[config.mk]
export PLATFORM = ihp-sg13g2
export DESIGN_NAME = vga_fifo_refill_ctrl
export DESIGN_NICKNAME = d
export VERILOG_FILES = /design/src/rtl/vga_rd_pkg.sv /design/src/rtl/vga_rd_addr_gen.sv /design/src/rtl/vga_fifo_refill_ctrl.sv
export SDC_FILE = /design/constraint.sdc
export NUM_CORES = 1
export LEC_CHECK = 0
export BUFFER_PORTS_ARGS = -buffer_cell sg13g2_buf_2
export CORE_MARGIN = 18
export CORE_UTILIZATION = 40
export CTS_CLUSTER_DIAMETER = 120
export DETAILED_ROUTE_END_ITERATION = 8
export PLACE_DENSITY_LB_ADDON = 0.05
export REMOVE_ABC_BUFFERS = 1
export SYNTH_ARGS = -nofsm -noshare
export SYNTH_HDL_FRONTEND = slang
export SYNTH_HIERARCHICAL = 1
export SYNTH_SLANG_ARGS = --single-unit
[constraint.sdc]
create_clock -name clk_sdram -period 3 [get_ports clk_sdram]
set_input_delay 0.3 -clock clk_sdram [delete_from_list [all_inputs] [get_ports clk_sdram]]
set_output_delay 0.3 -clock clk_sdram [all_outputs]
set_load 0.03 [all_outputs]
[src/rtl/vga_rd_pkg.sv]
`default_nettype none
// ============================================================================
// Package  : vga_rd_pkg
// Purpose  : Shared types and constants for the VGA FIFO refill controller:
//            scheduler state encoding, flush duration and counter widths.
// Revision : 1.0  initial release
// ============================================================================
package vga_rd_pkg;

   typedef enum logic [2:0] {
      IDLE  = 3'd0,
      FLUSH = 3'd1,
      CHECK = 3'd2,
      REQ   = 3'd3,
      BURST = 3'd4,
      DONE  = 3'd5
   } state_e;

   // Number of cycles the FIFO clear request is held high.
   localparam int FLUSH_CYC   = 2;
   localparam int FLUSH_CNT_W = 2;

   // Burst length field width (holds 1..256).
   localparam int LEN_W  = 9;

   // Frame word counters; wide enough for frames up to 16M words.
   localparam int WCNT_W = 24;

   // Width used for the FIFO fill-level headroom comparison.
   localparam int FILL_W = 12;

endpackage
`default_nettype wire

[src/rtl/vga_rd_addr_gen.sv]
`default_nettype none
// ============================================================================
// Module   : vga_rd_addr_gen
// Purpose  : Frame-buffer address generator for the VGA refill scheduler.
//            Holds the current burst start address and the words remaining in
//            the frame, derives the next burst length and selects the bank.
// Ports    : clk_sdram, rst        clock / async active-high reset
//            load                  start of frame: reload base and word count
//            advance               burst finished: step address and count
//            cam_frame_done        camera finished a bank (double buffer only)
//            addr, len             next burst start address and length
//            last_burst            the burst described by addr/len ends frame
//            rd_bank               bank currently displayed
// Config   : VGA_DOUBLE_BUFFER_EN enables bank swapping between BASE0/BASE1.
// Revision : 1.0  initial release
// ============================================================================
module vga_rd_addr_gen
   import vga_rd_pkg::*;
#(
   parameter int                ADDR_W      = 22,
   parameter int                BURST_LEN   = 256,
   parameter int                FRAME_WORDS = 307200,
   parameter logic [ADDR_W-1:0] BASE0       = '0,
   parameter logic [ADDR_W-1:0] BASE1       = ADDR_W'(32'h80000)
) (
   input  logic              clk_sdram,
   input  logic              rst,
   input  logic              load,
   input  logic              advance,
   input  logic              cam_frame_done,
   output logic [ADDR_W-1:0] addr,
   output logic [LEN_W-1:0]  len,
   output logic              last_burst,
   output logic              rd_bank
);

   logic [ADDR_W-1:0] addr_q, addr_d;
   logic [WCNT_W-1:0] words_left_q, words_left_d;
   logic [ADDR_W-1:0] base;

`ifdef VGA_DOUBLE_BUFFER_EN
   logic bank_q, bank_d;
   logic swap_q, swap_d;

   // The swap request is consumed at the frame load; a camera completion in
   // the same cycle re-arms it for the following frame.
   always_comb begin
      bank_d = bank_q;
      swap_d = swap_q;
      if (load) begin
         bank_d = bank_q ^ swap_q;
         swap_d = 1'b0;
      end
      if (cam_frame_done) begin
         swap_d = 1'b1;
      end
   end

   always_ff @(posedge clk_sdram or posedge rst) begin
      if (rst) begin
         bank_q <= 1'b0;
         swap_q <= 1'b0;
      end else begin
         bank_q <= bank_d;
         swap_q <= swap_d;
      end
   end

   // Base follows the bank being selected by this load, not the old one.
   assign base    = bank_d ? BASE1 : BASE0;
   assign rd_bank = bank_q;
`else
   logic unused_db;
   assign unused_db = ^{cam_frame_done, BASE1};
   assign base      = BASE0;
   assign rd_bank   = 1'b0;
`endif

   // Burst length is the smaller of the maximum burst and what is left.
   always_comb begin
      if (words_left_q >= WCNT_W'(BURST_LEN)) begin
         len = LEN_W'(BURST_LEN);
      end else begin
         len = words_left_q[LEN_W-1:0];
      end
   end

   assign last_burst = (words_left_q == WCNT_W'(len));
   assign addr       = addr_q;

   always_comb begin
      addr_d       = addr_q;
      words_left_d = words_left_q;
      if (load) begin
         addr_d       = base;
         words_left_d = WCNT_W'(FRAME_WORDS);
      end else if (advance) begin
         // Wraps modulo 2^ADDR_W by construction.
         addr_d       = addr_q + ADDR_W'(len);
         words_left_d = words_left_q - WCNT_W'(len);
      end
   end

   always_ff @(posedge clk_sdram or posedge rst) begin
      if (rst) begin
         addr_q       <= BASE0;
         words_left_q <= '0;
      end else begin
         addr_q       <= addr_d;
         words_left_q <= words_left_d;
      end
   end

endmodule
`default_nettype wire

[src/rtl/vga_fifo_refill_ctrl.sv]
`default_nettype none
// ============================================================================
// Module   : vga_fifo_refill_ctrl
// Purpose  : Read scheduler in the clk_sdram domain that keeps the VGA output
//            FIFO fed from the SDRAM frame buffer. Issues burst reads when the
//            FIFO has room, forwards returned beats into the FIFO, flushes and
//            re-primes the FIFO every frame and raises wait_scrn once primed.
// Ports    : clk_sdram, rst                clock / async active-high reset
//            frame_start                   synchronised vsync pulse
//            fifo_wrusedw                  FIFO write-side fill level
//            fifo_aclr, wr_fifo, fifo_data FIFO clear / write interface
//            wait_scrn                     FIFO primed, scan-out may read
//            rd_req, rd_addr, rd_len,
//            rd_ack, rd_valid, rd_data     SDRAM burst read interface
//            cam_frame_done, rd_bank       double-buffer bank handshake
//            ovf_err                       sticky write-into-full-FIFO flag
// Config   : VGA_DOUBLE_BUFFER_EN enables bank swapping (in vga_rd_addr_gen).
// Revision : 1.0  initial release
// ============================================================================
module vga_fifo_refill_ctrl
   import vga_rd_pkg::*;
#(
   parameter int                ADDR_W      = 22,
   parameter int                BURST_LEN   = 256,
   parameter int                FIFO_DEPTH  = 1024,
   parameter int                PRIME_WORDS = 512,
   parameter int                FRAME_WORDS = 307200,
   parameter logic [ADDR_W-1:0] BASE0       = '0,
   parameter logic [ADDR_W-1:0] BASE1       = ADDR_W'(32'h80000)
) (
   input  logic              clk_sdram,
   input  logic              rst,
   input  logic              frame_start,
   input  logic [9:0]        fifo_wrusedw,
   output logic              fifo_aclr,
   output logic              wr_fifo,
   output logic [15:0]       fifo_data,
   output logic              wait_scrn,
   output logic              rd_req,
   output logic [ADDR_W-1:0] rd_addr,
   output logic [8:0]        rd_len,
   input  logic              rd_ack,
   input  logic              rd_valid,
   input  logic [15:0]       rd_data,
   input  logic              cam_frame_done,
   output logic              rd_bank,
   output logic              ovf_err
);

   state_e                 state_q, state_d;
   logic [FLUSH_CNT_W-1:0] flush_cnt_q, flush_cnt_d;
   logic                   pending_q, pending_d;
   logic [LEN_W-1:0]       beat_cnt_q, beat_cnt_d;
   logic [WCNT_W-1:0]      wcnt_q, wcnt_d;
   logic                   wait_scrn_q, wait_scrn_d;
   logic                   fifo_aclr_q, fifo_aclr_d;
   logic                   wr_fifo_q, wr_fifo_d;
   logic [15:0]            fifo_data_q, fifo_data_d;
   logic                   rd_req_q, rd_req_d;
   logic [ADDR_W-1:0]      rd_addr_q, rd_addr_d;
   logic [LEN_W-1:0]       rd_len_q, rd_len_d;
   logic                   ovf_err_q, ovf_err_d;

   logic                   load;
   logic                   advance;
   logic                   beat_fwd;
   logic [ADDR_W-1:0]      gen_addr;
   logic [LEN_W-1:0]       gen_len;
   logic                   gen_last;
   logic [FILL_W-1:0]      fill_sum;
   logic                   fits;

   vga_rd_addr_gen #(
      .ADDR_W      (ADDR_W),
      .BURST_LEN   (BURST_LEN),
      .FRAME_WORDS (FRAME_WORDS),
      .BASE0       (BASE0),
      .BASE1       (BASE1)
   ) u_addr_gen (
      .clk_sdram      (clk_sdram),
      .rst            (rst),
      .load           (load),
      .advance        (advance),
      .cam_frame_done (cam_frame_done),
      .addr           (gen_addr),
      .len            (gen_len),
      .last_burst     (gen_last),
      .rd_bank        (rd_bank)
   );

   // A burst is only requested when all of it is guaranteed to fit.
   assign fill_sum = FILL_W'(fifo_wrusedw) + FILL_W'(gen_len);
   assign fits     = (fill_sum <= FILL_W'(FIFO_DEPTH - 1));

   always_comb begin
      state_d     = state_q;
      flush_cnt_d = flush_cnt_q;
      pending_d   = pending_q;
      beat_cnt_d  = beat_cnt_q;
      wcnt_d      = wcnt_q;
      wait_scrn_d = wait_scrn_q;
      wr_fifo_d   = 1'b0;
      fifo_data_d = fifo_data_q;
      rd_addr_d   = rd_addr_q;
      rd_len_d    = rd_len_q;
      ovf_err_d   = ovf_err_q;
      load        = 1'b0;
      advance     = 1'b0;
      beat_fwd    = 1'b0;

      case (state_q)
         IDLE: begin
            if (frame_start) begin
               state_d = FLUSH;
            end
         end

         FLUSH: begin
            load        = (flush_cnt_q == '0);
            wcnt_d      = '0;
            pending_d   = 1'b0;
            flush_cnt_d = flush_cnt_q + 1'b1;
            if (flush_cnt_q == FLUSH_CNT_W'(FLUSH_CYC - 1)) begin
               state_d = CHECK;
            end
         end

         CHECK: begin
            if (frame_start) begin
               state_d = FLUSH;
            end else if (fits) begin
               // Command fields are captured here and held through REQ.
               state_d    = REQ;
               rd_addr_d  = gen_addr;
               rd_len_d   = gen_len;
               beat_cnt_d = '0;
            end
         end

         REQ: begin
            if (frame_start) begin
               pending_d = 1'b1;
            end
            if (rd_ack) begin
               state_d = BURST;
            end
         end

         BURST: begin
            if (frame_start) begin
               pending_d = 1'b1;
            end
            if (rd_valid) begin
               // Beats belonging to a frame that has already been superseded
               // are consumed from the controller but not written.
               beat_fwd   = !(pending_q || frame_start);
               beat_cnt_d = beat_cnt_q + 1'b1;
               if (beat_cnt_q == rd_len_q - 1'b1) begin
                  advance = 1'b1;
                  if (pending_q || frame_start) begin
                     state_d = FLUSH;
                  end else if (gen_last) begin
                     state_d = DONE;
                  end else begin
                     state_d = CHECK;
                  end
               end
            end
         end

         DONE: begin
            if (frame_start) begin
               state_d = FLUSH;
            end
         end

         default: begin
            state_d = IDLE;
         end
      endcase

      if ((state_d == FLUSH) && (state_q != FLUSH)) begin
         flush_cnt_d = '0;
      end

      if (beat_fwd) begin
         wr_fifo_d   = 1'b1;
         fifo_data_d = rd_data;
         wcnt_d      = wcnt_q + 1'b1;
         if (fifo_wrusedw == 10'(FIFO_DEPTH - 1)) begin
            ovf_err_d = 1'b1;
         end
      end

      if (state_q == FLUSH) begin
         wait_scrn_d = 1'b0;
      end else if (state_q != IDLE) begin
         if (wcnt_d >= WCNT_W'(PRIME_WORDS)) begin
            wait_scrn_d = 1'b1;
         end else if ((state_q == DONE) && (FRAME_WORDS < PRIME_WORDS)) begin
            wait_scrn_d = 1'b1;
         end
      end

      // Registered Moore decodes of the next state keep these glitch-free.
      fifo_aclr_d = (state_d == FLUSH);
      rd_req_d    = (state_d == REQ);
   end

   always_ff @(posedge clk_sdram or posedge rst) begin
      if (rst) begin
         state_q     <= IDLE;
         flush_cnt_q <= '0;
         pending_q   <= 1'b0;
         beat_cnt_q  <= '0;
         wcnt_q      <= '0;
         wait_scrn_q <= 1'b0;
         fifo_aclr_q <= 1'b0;
         wr_fifo_q   <= 1'b0;
         fifo_data_q <= '0;
         rd_req_q    <= 1'b0;
         rd_addr_q   <= '0;
         rd_len_q    <= '0;
         ovf_err_q   <= 1'b0;
      end else begin
         state_q     <= state_d;
         flush_cnt_q <= flush_cnt_d;
         pending_q   <= pending_d;
         beat_cnt_q  <= beat_cnt_d;
         wcnt_q      <= wcnt_d;
         wait_scrn_q <= wait_scrn_d;
         fifo_aclr_q <= fifo_aclr_d;
         wr_fifo_q   <= wr_fifo_d;
         fifo_data_q <= fifo_data_d;
         rd_req_q    <= rd_req_d;
         rd_addr_q   <= rd_addr_d;
         rd_len_q    <= rd_len_d;
         ovf_err_q   <= ovf_err_d;
      end
   end

   assign fifo_aclr = fifo_aclr_q;
   assign wr_fifo   = wr_fifo_q;
   assign fifo_data = fifo_data_q;
   assign wait_scrn = wait_scrn_q;
   assign rd_req    = rd_req_q;
   assign rd_addr   = rd_addr_q;
   assign rd_len    = rd_len_q;
   assign ovf_err   = ovf_err_q;

endmodule
`default_nettype wire

==> results of run 1 <==
metal layers:
layer,up-vias,track usage
Metal1,3047,-
Metal2,2680,0.184
Metal3,113,0.110
Metal4,0,0.00121
Metal5,-,0
per-stage QoR:
step / util / instance area (sq um) / cells
after floorplan: - / 12800 / 717
after global placement: 0.433 / 13900 / 851
after detailed placement: 0.433 / 13900 / 851
after CTS: 0.481 / 15500 / 909
after global routing: 0.481 / 15500 / 909
final: 0.481 / 15500 / 909
placed cells by master, fill, tap and decap left out, types with 6 or more instances in the layout:
cell type	n
and2_1	32
nand2_1	54
and4_1	9
nand4_1	19
dfrbpq_1	137
nand2b_1	10
buf_16	16
xor2_1	7
nand3_1	40
nor4_1	8
buf_2	83
mux2_1	74
a21o_1	6
buf_8	33
nor3_1	22
o21ai_1	62
buf_1	51
xnor2_1	18
nor2_1	65
a221oi_1	9
a21oi_1	36
nor2b_1	18
or3_1	12
a22oi_1	7
inv_1	49
kinds of logic after synthesis:
kind of cell | synth area share
simple gates | 0.225
buf+inv | 0.0440
compound gates | 0.0902
other cells | 0.000552
xor+xnor | 0.0276
mux | 0.102
flops | 0.510
final timing paths:
kind / depth (start not counted) / slack, ps / end
worst max-delay path: 14 / 390 / u_addr_gen/addr[21]$_DFFE_PP0P_
worst min-delay path: 2 / 120 / fifo_data[12]$_DFFE_PP0P_
worst max register to register: 14 / 390 / u_addr_gen/addr[21]$_DFFE_PP0P_
worst min register to register: 2 / 290 / u_addr_gen/words_left_q[23]$_DFFE_PP0P_
max in group asynchronous: 5 / 1950 / u_addr_gen/words_left_q[0]$_DFFE_PP0P_
min in group asynchronous: 2 / 250 / beat_cnt_q[5]$_DFFE_PP0P_
cell usage after synthesis:
cell	number
nor2b_1	18
buf_2	5
buf_8	2
xor2_1	7
inv_1	40
nand3_1	40
xnor2_1	18
a21oi_1	36
or4_1	5
nor2_2	2
nand2_2	1
nor2_1	65
nor3_2	5
nor4_1	8
or2_1	5
a22oi_1	7
and3_1	4
a221oi_1	9
and4_1	9
a21o_1	6
dfrbpq_1	137
buf_1	29
nand4_1	19
nor4_2	3
mux2_1	74
tielo	1
or3_2	1
nand2b_1	10
or3_1	12
buf_4	4
nand3b_1	3
or2_2	1
nor3_1	22
and2_1	32
a21oi_2	1
nand2_1	54
o21ai_1	62
power groups by stage:
stage	Clock [W]	Combinational, W	Sequential [W]
final	0.00226	0.000902	0.00294
after global routing	0.00238	0.00101	0.00297
after CTS	0.00228	0.000912	0.00294
after detailed placement	0	0.000907	0.00296
after global placement	0	0.000889	0.00295
after floorplan	0	0.000552	0.00301
final cells by class:
cell class / count / area (sq um)
Clock buffer: 49 / 1500
Clock inverter: 9 / 49.0
Fill cell: 1866 / 16700
Inverter: 40 / 218
Multi-Input combinational cell: 539 / 5850
Sequential cell: 137 / 6710
Tie cell: 1 / 7.26
Timing Repair Buffer: 134 / 1120
worst max-delay path: cells and delay by family (launching register included):
kind | cells | cell delay, ps
compound gates | 3 | 600
xor+xnor | 1 | 150
buf+inv | 2 | 270
flops | 1 | 240
mux | 1 | 170
simple gates | 7 | 1060
state kept, by name, indices dropped and copies added, names as in the netlist, 2 cells and up:
name and count:
flush_cnt_q 2, beat_cnt_q 9, state_q 3, wcnt_q 24, rd_addr 22, u_addr_gen/words_left_q 24, fifo_data 16, rd_len 9
u_addr_gen/addr 22
==> run summary, run 1 <==
outcome - complete, but fails checks
failing checks - max-fanout violations
Post-Route WL - 25100 um
fraction of layout instances using a drive strength above 1 - 0.161
routed vias - 5840
top routing layer in use - Metal4
Tightest Pin Transition - 525 ps
Skew-Pair Late Insertion Delay - 370 ps
largest net degree at the start of global routing - 17
Worst VDD drop - 7660 uV
initial cell density of the core - 0.409
Clk network pwr share - 0.370
Rel. slew slack - 0.791
data required time of the critical path - 3250 ps
DRT Metal2 WL - 13800 um
core area - 32100 sq um
die height - 217 um
Min-Delay Path Class - input pin to register
worst r2r src - rd_len[1]$_DFFE_PP0P_
first-pass GRT wire length - 40200 um
Area contributors post-synth - dfrbpq_1 (51%), mux2_1 (10%), o21ai_1 (4.3%)
vias in the first global route - 6069
Synth Cell Area - 13100 sq um
total CTS buffers - 49
startpoint types - register
max-fanout violation count - 1
Sw Ratio - 0.223
routed wl Metal4 - 544 um
Well Taps - 0
Synth Register Bits - 137
total grt overflow - 0
leakage power - 1140 nW
# diodes - 0
nets - 934
hpwl dp - 19000 um
wire per inst - 27.6 um
Final GP Congestion - 0.539
Clock H-tree levels - 5
Reg clk slew, reported paths - 30 ps
DR vias/cell - 6.42
crit path max fanout - 8
Crit path top cell by count - nand3_1
Post-Syn Area per Cell - 17.4 sq um
setup violators final - 0
Tot Pwr - 0.00610 W
area grow syn2layout - 17.6%
clock buffer depth - 3
period utilization - 0.871
largest stage delay on the critical path - 300 ps
total negative slack - 0 ps
min Tclk post-route - 2610 ps
crit path cell chain - nor4_2 -> xnor2_1 -> nand3b_1 -> a221oi_1 -> nand2_2 -> inv_1 -> nand3_1 -> nor2_1 -> nand3_1 -> a21oi_1 -> o21ai_1 -> buf_1 -> nor3_2 -> mux2_1
internal power - 0.00474 W
arrival time at the worst endpoint - 2860 ps
Seq/Total Area, Yosys - 0.510
unrepaired setup endpoints after global routing - false
CTS tree - done
postcts setup bufs - 0
Switch Pwr - 0.00136 W
Rows - 47
cell taking the most area after synthesis - dfrbpq_1
drt drc - 0
hold slack - 120 ps
WL Metal3 - 10700 um
Final Hold Fails - 0
Pre-antenna DRT Iters - 5
die width - 217 um
Synth top area share - 0.510
CTS Hold Bufs - 0
Crit Path Class - register to register
post-route ant nets - 0
IO Count - 85
initial antenna violation count - 0
DRT iter0 DRCs - 281
Logic pwr share - 0.148
Synthesis Warnings - 4
Cell Pwr Density - 394 nW/um^2
Fmax - 383 MHz
Critical-path top delay cell - nor4_2
Root Driver - buf_8
Crit. End Element - register
CP startpoint - rd_len[1]$_DFFE_PP0P_
clock skew - 10.9 ps
Hold Path Origin - rd_data[12]
Final Slew Violations - 0
maxcap violations - 0
sequential share of power - 0.482
IO Port Bufs - 82
Final WS setup - 388 ps
post-cts gate resize count - 0
total track usage - 0.0716
synth unique cells - 37
pre-CTS setup slack - 385 ps
Mapped Cells - 757
die area - 47200 sq um
Sink Count - 137
Note: power is estimated with default switching activity, not from simulation.
==> inputs of run 2 (changes only) <==
Settings changed: CTS_BUF_LIST from default to sg13g2_buf_16.
==> run 2 against run 1 <==
The flow still finishes with violations (max-fanout violations). Wire length up 0.40%. Critical path depth stayed put. Register-to-register slack barely moved. Non-clock buffer count stayed put. Combinational power about the same. Count of clock-buffer cells in the layout is the same. Sequential share of layout area is 1.9 points lower. Clock power up 40%. Final cell count unchanged. Via count shrank 0.87%. Setup slack worse by 3.3 ps. Clock skew shrank 2.0 ps. Critical endpoint unchanged. Highest routed layer unchanged.
==> run summary, run 2 (synthesis results as in run 1) <==
Reg clk slew, reported paths - 20 ps
Rel. slew slack - 0.782
placed cell areas - 13900 sq um
maxcap violations - 0
CTS tree - done
R2R cell count - 14
Worst VDD drop - 8550 uV
Final Instance Area - 16200 sq um
initial antenna violation count - 0
pre-CTS setup slack - 385 ps
min Tclk post-route - 2620 ps
Root Driver - buf_16
R2R setup slack - 380 ps
DR vias/cell - 6.37
data required time of the critical path - 3170 ps
commonest non-fill, non-tap cell in the layout - dfrbpq_1
Rows - 47
WL Metal3 - 10700 um
startpoint types - register
die width - 217 um
Hold Crit Endpoint - fifo_data[12]$_DFFE_PP0P_
IO Port Bufs - 82
Hold Path Origin - rd_data[12]
Tightest Pin Transition - 548 ps
arrival time at the worst endpoint - 2780 ps
IO Count - 85
CTS Hold Bufs - 0
Skew-Pair Late Insertion Delay - 290 ps
crit path max fanout - 8
wire per inst - 27.7 um
Well Taps - 0
die area - 47200 sq um
post-cts gate resize count - 0
leakage power - 1120 nW
drt drc - 0
nets - 934
vias in the first global route - 6055
total grt overflow - 0
core area - 32100 sq um
area grow syn2layout - 23.1%
Final WS setup - 384 ps
Final GP Congestion - 0.539
initial cell density of the core - 0.409
Crit Path Class - register to register
biggest regs - u_addr_gen/words_left_q x24, wcnt_q x24
# diodes - 0
post-route ant nets - 0
routed vias - 5789
fraction of layout instances using a drive strength above 1 - 0.161
outcome - complete, but fails checks
Clock H-tree levels - 5
Sink Count - 137
total CTS buffers - 49
total track usage - 0.0718
clock skew - 8.90 ps
clock buffer depth - 3
max-fanout violation count - 1
hpwl dp - 19000 um
Crit. End Element - register
unrepaired setup endpoints after global routing - false
setup violators final - 0
routed wl Metal4 - 570 um
first-pass GRT wire length - 40200 um
Fmax - 382 MHz
period utilization - 0.872
Hold Crit Depth - 2
Pre-antenna DRT Iters - 4
Post-Route WL - 25200 um
failing checks - max-fanout violations
DRT iter0 DRCs - 303
Final Hold Fails - 0
Cell Pwr Density - 434 nW/um^2
DRT Metal2 WL - 13900 um
die height - 217 um
reg2reg end - u_addr_gen/addr[21]$_DFFE_PP0P_
Final Slew Violations - 0
Min-Delay Path Class - input pin to register
worst r2r src - rd_len[1]$_DFFE_PP0P_
postcts setup bufs - 0
largest net degree at the start of global routing - 17
most frequent cells in the layout - dfrbpq_1 (137), buf_2 (83), mux2_1 (74), nor2_1 (65), o21ai_1 (62)
==> run 2: changes by cell type in the layout (fill, tap and decap cells not counted) <==
cell,before,now
buf_8,33,0
buf_16,16,49
==> run 2: cell type report <==
type	instances	area (sq um)
timing repair buffer	134	1120
clock inverter	9	49.0
fill	1800	16000
clock buffer	49	2220
multi-input combinational	539	5850
inverter	40	218
tie	1	7.26
sequential	137	6710
==> run 2: routing by layer <==
metal,part of all wire,global-route usage
Metal4,0.023,0.00130
Metal3,0.43,0.110
Metal5,0,0
Metal2,0.55,0.185
==> run 2: power breakdown <==
| group | switching (W) | internal [W] | total (W) |
|---|---|---|---|
| logic | 0.000552 | 0.000350 | 0.000901 |
| registers | 0.000138 | 0.00281 | 0.00294 |
| clock network | 0.000802 | 0.00237 | 0.00317 |
| total | 0.00149 | 0.00552 | 0.00702 |
==> run 2: how the worst max path moves through the flow <==
stage                                                       start                              end
after detailed placement                    rd_len[1]$_DFFE_PP0P_  u_addr_gen/addr[21]$_DFFE_PP0P_
after floorplan           u_addr_gen/words_left_q[20]$_DFFE_PP0P_           rd_addr[0]$_DFFE_PP0P_
after global placement                      rd_len[1]$_DFFE_PP0P_  u_addr_gen/addr[21]$_DFFE_PP0P_
after CTS                                   rd_len[1]$_DFFE_PP0P_  u_addr_gen/addr[21]$_DFFE_PP0P_
after global routing                        rd_len[1]$_DFFE_PP0P_  u_addr_gen/addr[21]$_DFFE_PP0P_
final                                       rd_len[1]$_DFFE_PP0P_  u_addr_gen/addr[21]$_DFFE_PP0P_
==> run 2: through the flow <==
step | hold slack (ps) | setup TNS, ps | util | cells | total power, W
6_report | 201 | 0 | 0.503 | 909 | 0.00702
5_1_grt | 162 | 0 | 0.503 | 909 | 0.00729
4_1_cts | 149 | 0 | 0.503 | 909 | 0.00706
3_5_place_dp | 284 | 0 | 0.433 | 851 | 0.00387
3_3_place_gp | 276 | 0 | 0.433 | 851 | 0.00384
2_1_floorplan | 264 | -4260 | - | 717 | 0.00356
==> run 2: worst max-delay path, stage by stage, from the launching register on <==
cell	delay, ps
dfrbpq_1	240
nor4_2	300
xnor2_1	150
nand3b_1	170
a221oi_1	230
nand2_2	110
inv_1	80
nand3_1	130
nor2_1	110
nand3_1	120
a21oi_1	100
o21ai_1	280
buf_1	200
nor3_2	110
mux2_1	170
==> inputs of run 3 (changes only) <==
Settings changed: MAX_ROUTING_LAYER from default to Metal4, SYNTH_HIERARCHICAL 1 to default.
Clock period 3 ns to 3.2 ns, I/O delays scaled along.
==> run 3 against run 2 <==
Largest power group unchanged. Sequential share of layout area grew 0.66 points. Global-route usage increased by 2.7 points. Critical path type unchanged. The run still ends with max-fanout violations unresolved. Critical endpoint is now rd_addr[16]$_DFFE_PP0P_. First-iteration DRC count fell by 20%. Die area down 1.4%.
==> run summary, run 3 <==
Rows - 47
wire per inst - 27.3 um
outcome - complete, but fails checks
largest net degree at the start of global routing - 17
R2R cell count - 10
Hold Crit Depth - 2
Post-Route WL - 24400 um
first-pass GRT wire length - 39100 um
# diodes - 0
sequential share of power - 0.420
post-route ant nets - 0
main flop type after synthesis - dfrbpq_1
Final WS setup - 746 ps
arrival time at the worst endpoint - 2620 ps
die height - 216 um
setup violators final - 0
CTS tree - done
Synthesis Warnings - 1
vias in the first global route - 5935
period utilization - 0.767
top-count cell post-synth - dfrbpq_1
DRT iter0 DRCs - 243
total track usage - 0.0992
Tightest Pin Transition - 530 ps
total negative slack - 0 ps
Tot Pwr - 0.00603 W
initial antenna violation count - 0
Area contributors post-synth - dfrbpq_1 (52%), mux2_1 (7.4%), o21ai_1 (4.9%)
worst r2r src - u_addr_gen.words_left_q[20]$_DFFE_PP0P_
IO Count - 85
Reg clk slew, reported paths - 20 ps
pre-CTS setup slack - 723 ps
cell taking the most area after synthesis - dfrbpq_1
Skew-Pair Late Insertion Delay - 290 ps
Clock H-tree levels - 5
Final Instance Area - 15900 sq um
Sw Ratio - 0.184
post-cts gate resize count - 0
initial cell density of the core - 0.405
Well Taps - 0
core area - 31900 sq um
Final GP Congestion - 0.613
Synth top area share - 0.519
Commonest cells post-synth - dfrbpq_1 (137), o21ai_1 (70), nor2_1 (57), mux2_1 (53), nand2_1 (52)
Seq/Total Area, Yosys - 0.519
Post-Syn Area per Cell - 17.2 sq um
postcts setup bufs - 0
reg2reg end - rd_addr[16]$_DFFE_PP0P_
total CTS buffers - 49
crit path max fanout - 8
Final Hold Fails - 0
commonest non-fill, non-tap cell in the layout - dfrbpq_1
data required time of the critical path - 3360 ps
Rel. slew slack - 0.789
fillcell total - 1813
hpwl dp - 18200 um
Root Driver - buf_16
leakage power - 1110 nW
internal power - 0.00492 W
Switch Pwr - 0.00111 W
R2R setup slack - 750 ps
clock skew - 4.91 ps
fraction of layout instances using a drive strength above 1 - 0.153
biggest regs - u_addr_gen.words_left_q x24, wcnt_q x24
register area - 6710 sq um
Logic pwr share - 0.088
Sink Count - 137
Mapped Cells - 751
die area - 46600 sq um
startpoint types - register
total grt overflow - 0
Hold Crit Endpoint - fifo_data[4]$_DFFE_PP0P_
Synth Cell Area - 12900 sq um
min Tclk post-route - 2450 ps
Synth Register Bits - 137
Min-Delay Path Class - input pin to register
clock buffer depth - 3
synth unique cells - 31
CTS Hold Bufs - 0
IO Port Bufs - 82
failing checks - max-fanout violations
area grow syn2layout - 23.2%
nets - 919
die width - 216 um
max-fanout violation count - 1
Worst VDD drop - 6320 uV
placed cell areas - 13700 sq um
Hold Path Origin - rd_data[4]
Final Slew Violations - 0
maxcap violations - 0
most frequent cells in the layout - dfrbpq_1 (137), buf_2 (84), o21ai_1 (70), nor2_1 (57), buf_1 (55)
unrepaired setup endpoints after global routing - false
routed vias - 5717
Pre-antenna DRT Iters - 4
DR vias/cell - 6.39
Crit Path Class - register to register
Cell Pwr Density - 378 nW/um^2
Crit. End Element - register
Clk network pwr share - 0.493
Multi-input gate area - 5630 sq um
drt drc - 0
Fmax - 408 MHz
fin util - 0.499
## run 3: cell types whose count changed in the layout (fill, tap and decap cells not counted), sizes merged, moves of 7 or more
cell    previous run  this run
inv               49        36
nor3              27        20
a21o               6        13
nor2              67        58
nand2b            10        19
a21oi             37        26
nand3             40        49
mux2              74        53
nor2b             18        11
or2                6        17
and4               9         1
o21ai             62        70
## run 3: final cells by class
cell class / instances / share of cell area
Sequential cell: 137 / 0.421
Multi-Input combinational cell: 532 / 0.353
Clock buffer: 49 / 0.140
Timing Repair Buffer: 139 / 0.0729
Inverter: 27 / 0.00923
Clock inverter: 9 / 0.00308
Tie cell: 1 / 0.000456
## run 3: power groups by stage
stage / sequential, W / combinational, W / clock [W]
after floorplan: 0.00259 / 0.000340 / 0
after global placement: 0.00254 / 0.000519 / 0
after detailed placement: 0.00255 / 0.000531 / 0
after CTS: 0.00253 / 0.000532 / 0.00300
after global routing: 0.00255 / 0.000588 / 0.00308
final: 0.00253 / 0.000528 / 0.00297
## run 3: worst max path at each step
stage	endpoint	start
final	rd_addr[16]$_DFFE_PP0P_	u_addr_gen.words_left_q[20]$_DFFE_PP0P_
after global placement	rd_addr[2]$_DFFE_PP0P_	u_addr_gen.words_left_q[20]$_DFFE_PP0P_
after detailed placement	rd_addr[16]$_DFFE_PP0P_	u_addr_gen.words_left_q[20]$_DFFE_PP0P_
after CTS	rd_addr[5]$_DFFE_PP0P_	u_addr_gen.words_left_q[20]$_DFFE_PP0P_
after global routing	rd_addr[5]$_DFFE_PP0P_	u_addr_gen.words_left_q[20]$_DFFE_PP0P_
after floorplan	beat_cnt_q[0]$_DFFE_PP0P_	rst
## run 3: per-layer routing
layer | vias to the layer above | wire, um | GRT usage
Metal1 | 3001 | - | -
Metal2 | 2638 | 13200 | 0.179
Metal3 | 78 | 10900 | 0.114
Metal4 | 0 | 305 | 0.000380
Metal5 | - | 0 | -
## run 3: worst max-delay path: stages (launching register included)
cell      delay, ps
dfrbpq_1        200
or3_1           170
nor4_1          180
buf_1           170
nand4_1         220
o21ai_1         130
and3_1          190
o21ai_1         190
nand2b_1        420
buf_1           280
mux2_1          180
## run 3: through the flow
stage | hold WS (ps) | cells
final | 230 | 894
after global routing | 196 | 894
after CTS | 203 | 894
after detailed placement | 264 | 836
after global placement | 259 | 836
after floorplan | 247 | 697
## run 3: cells by family (layout without fill, tap and decap cells)
logic type	Yosys count	count (layout)	synth area share
flip-flops	137	137	0.519
other	1	1	0.000561
AND/OR/NAND/NOR	320	320	0.227
XOR/XNOR	31	31	0.0348
AO/OA/AOI/OAI	128	128	0.0989
buffers and inverters	81	224	0.0446
multiplexers	53	53	0.0744
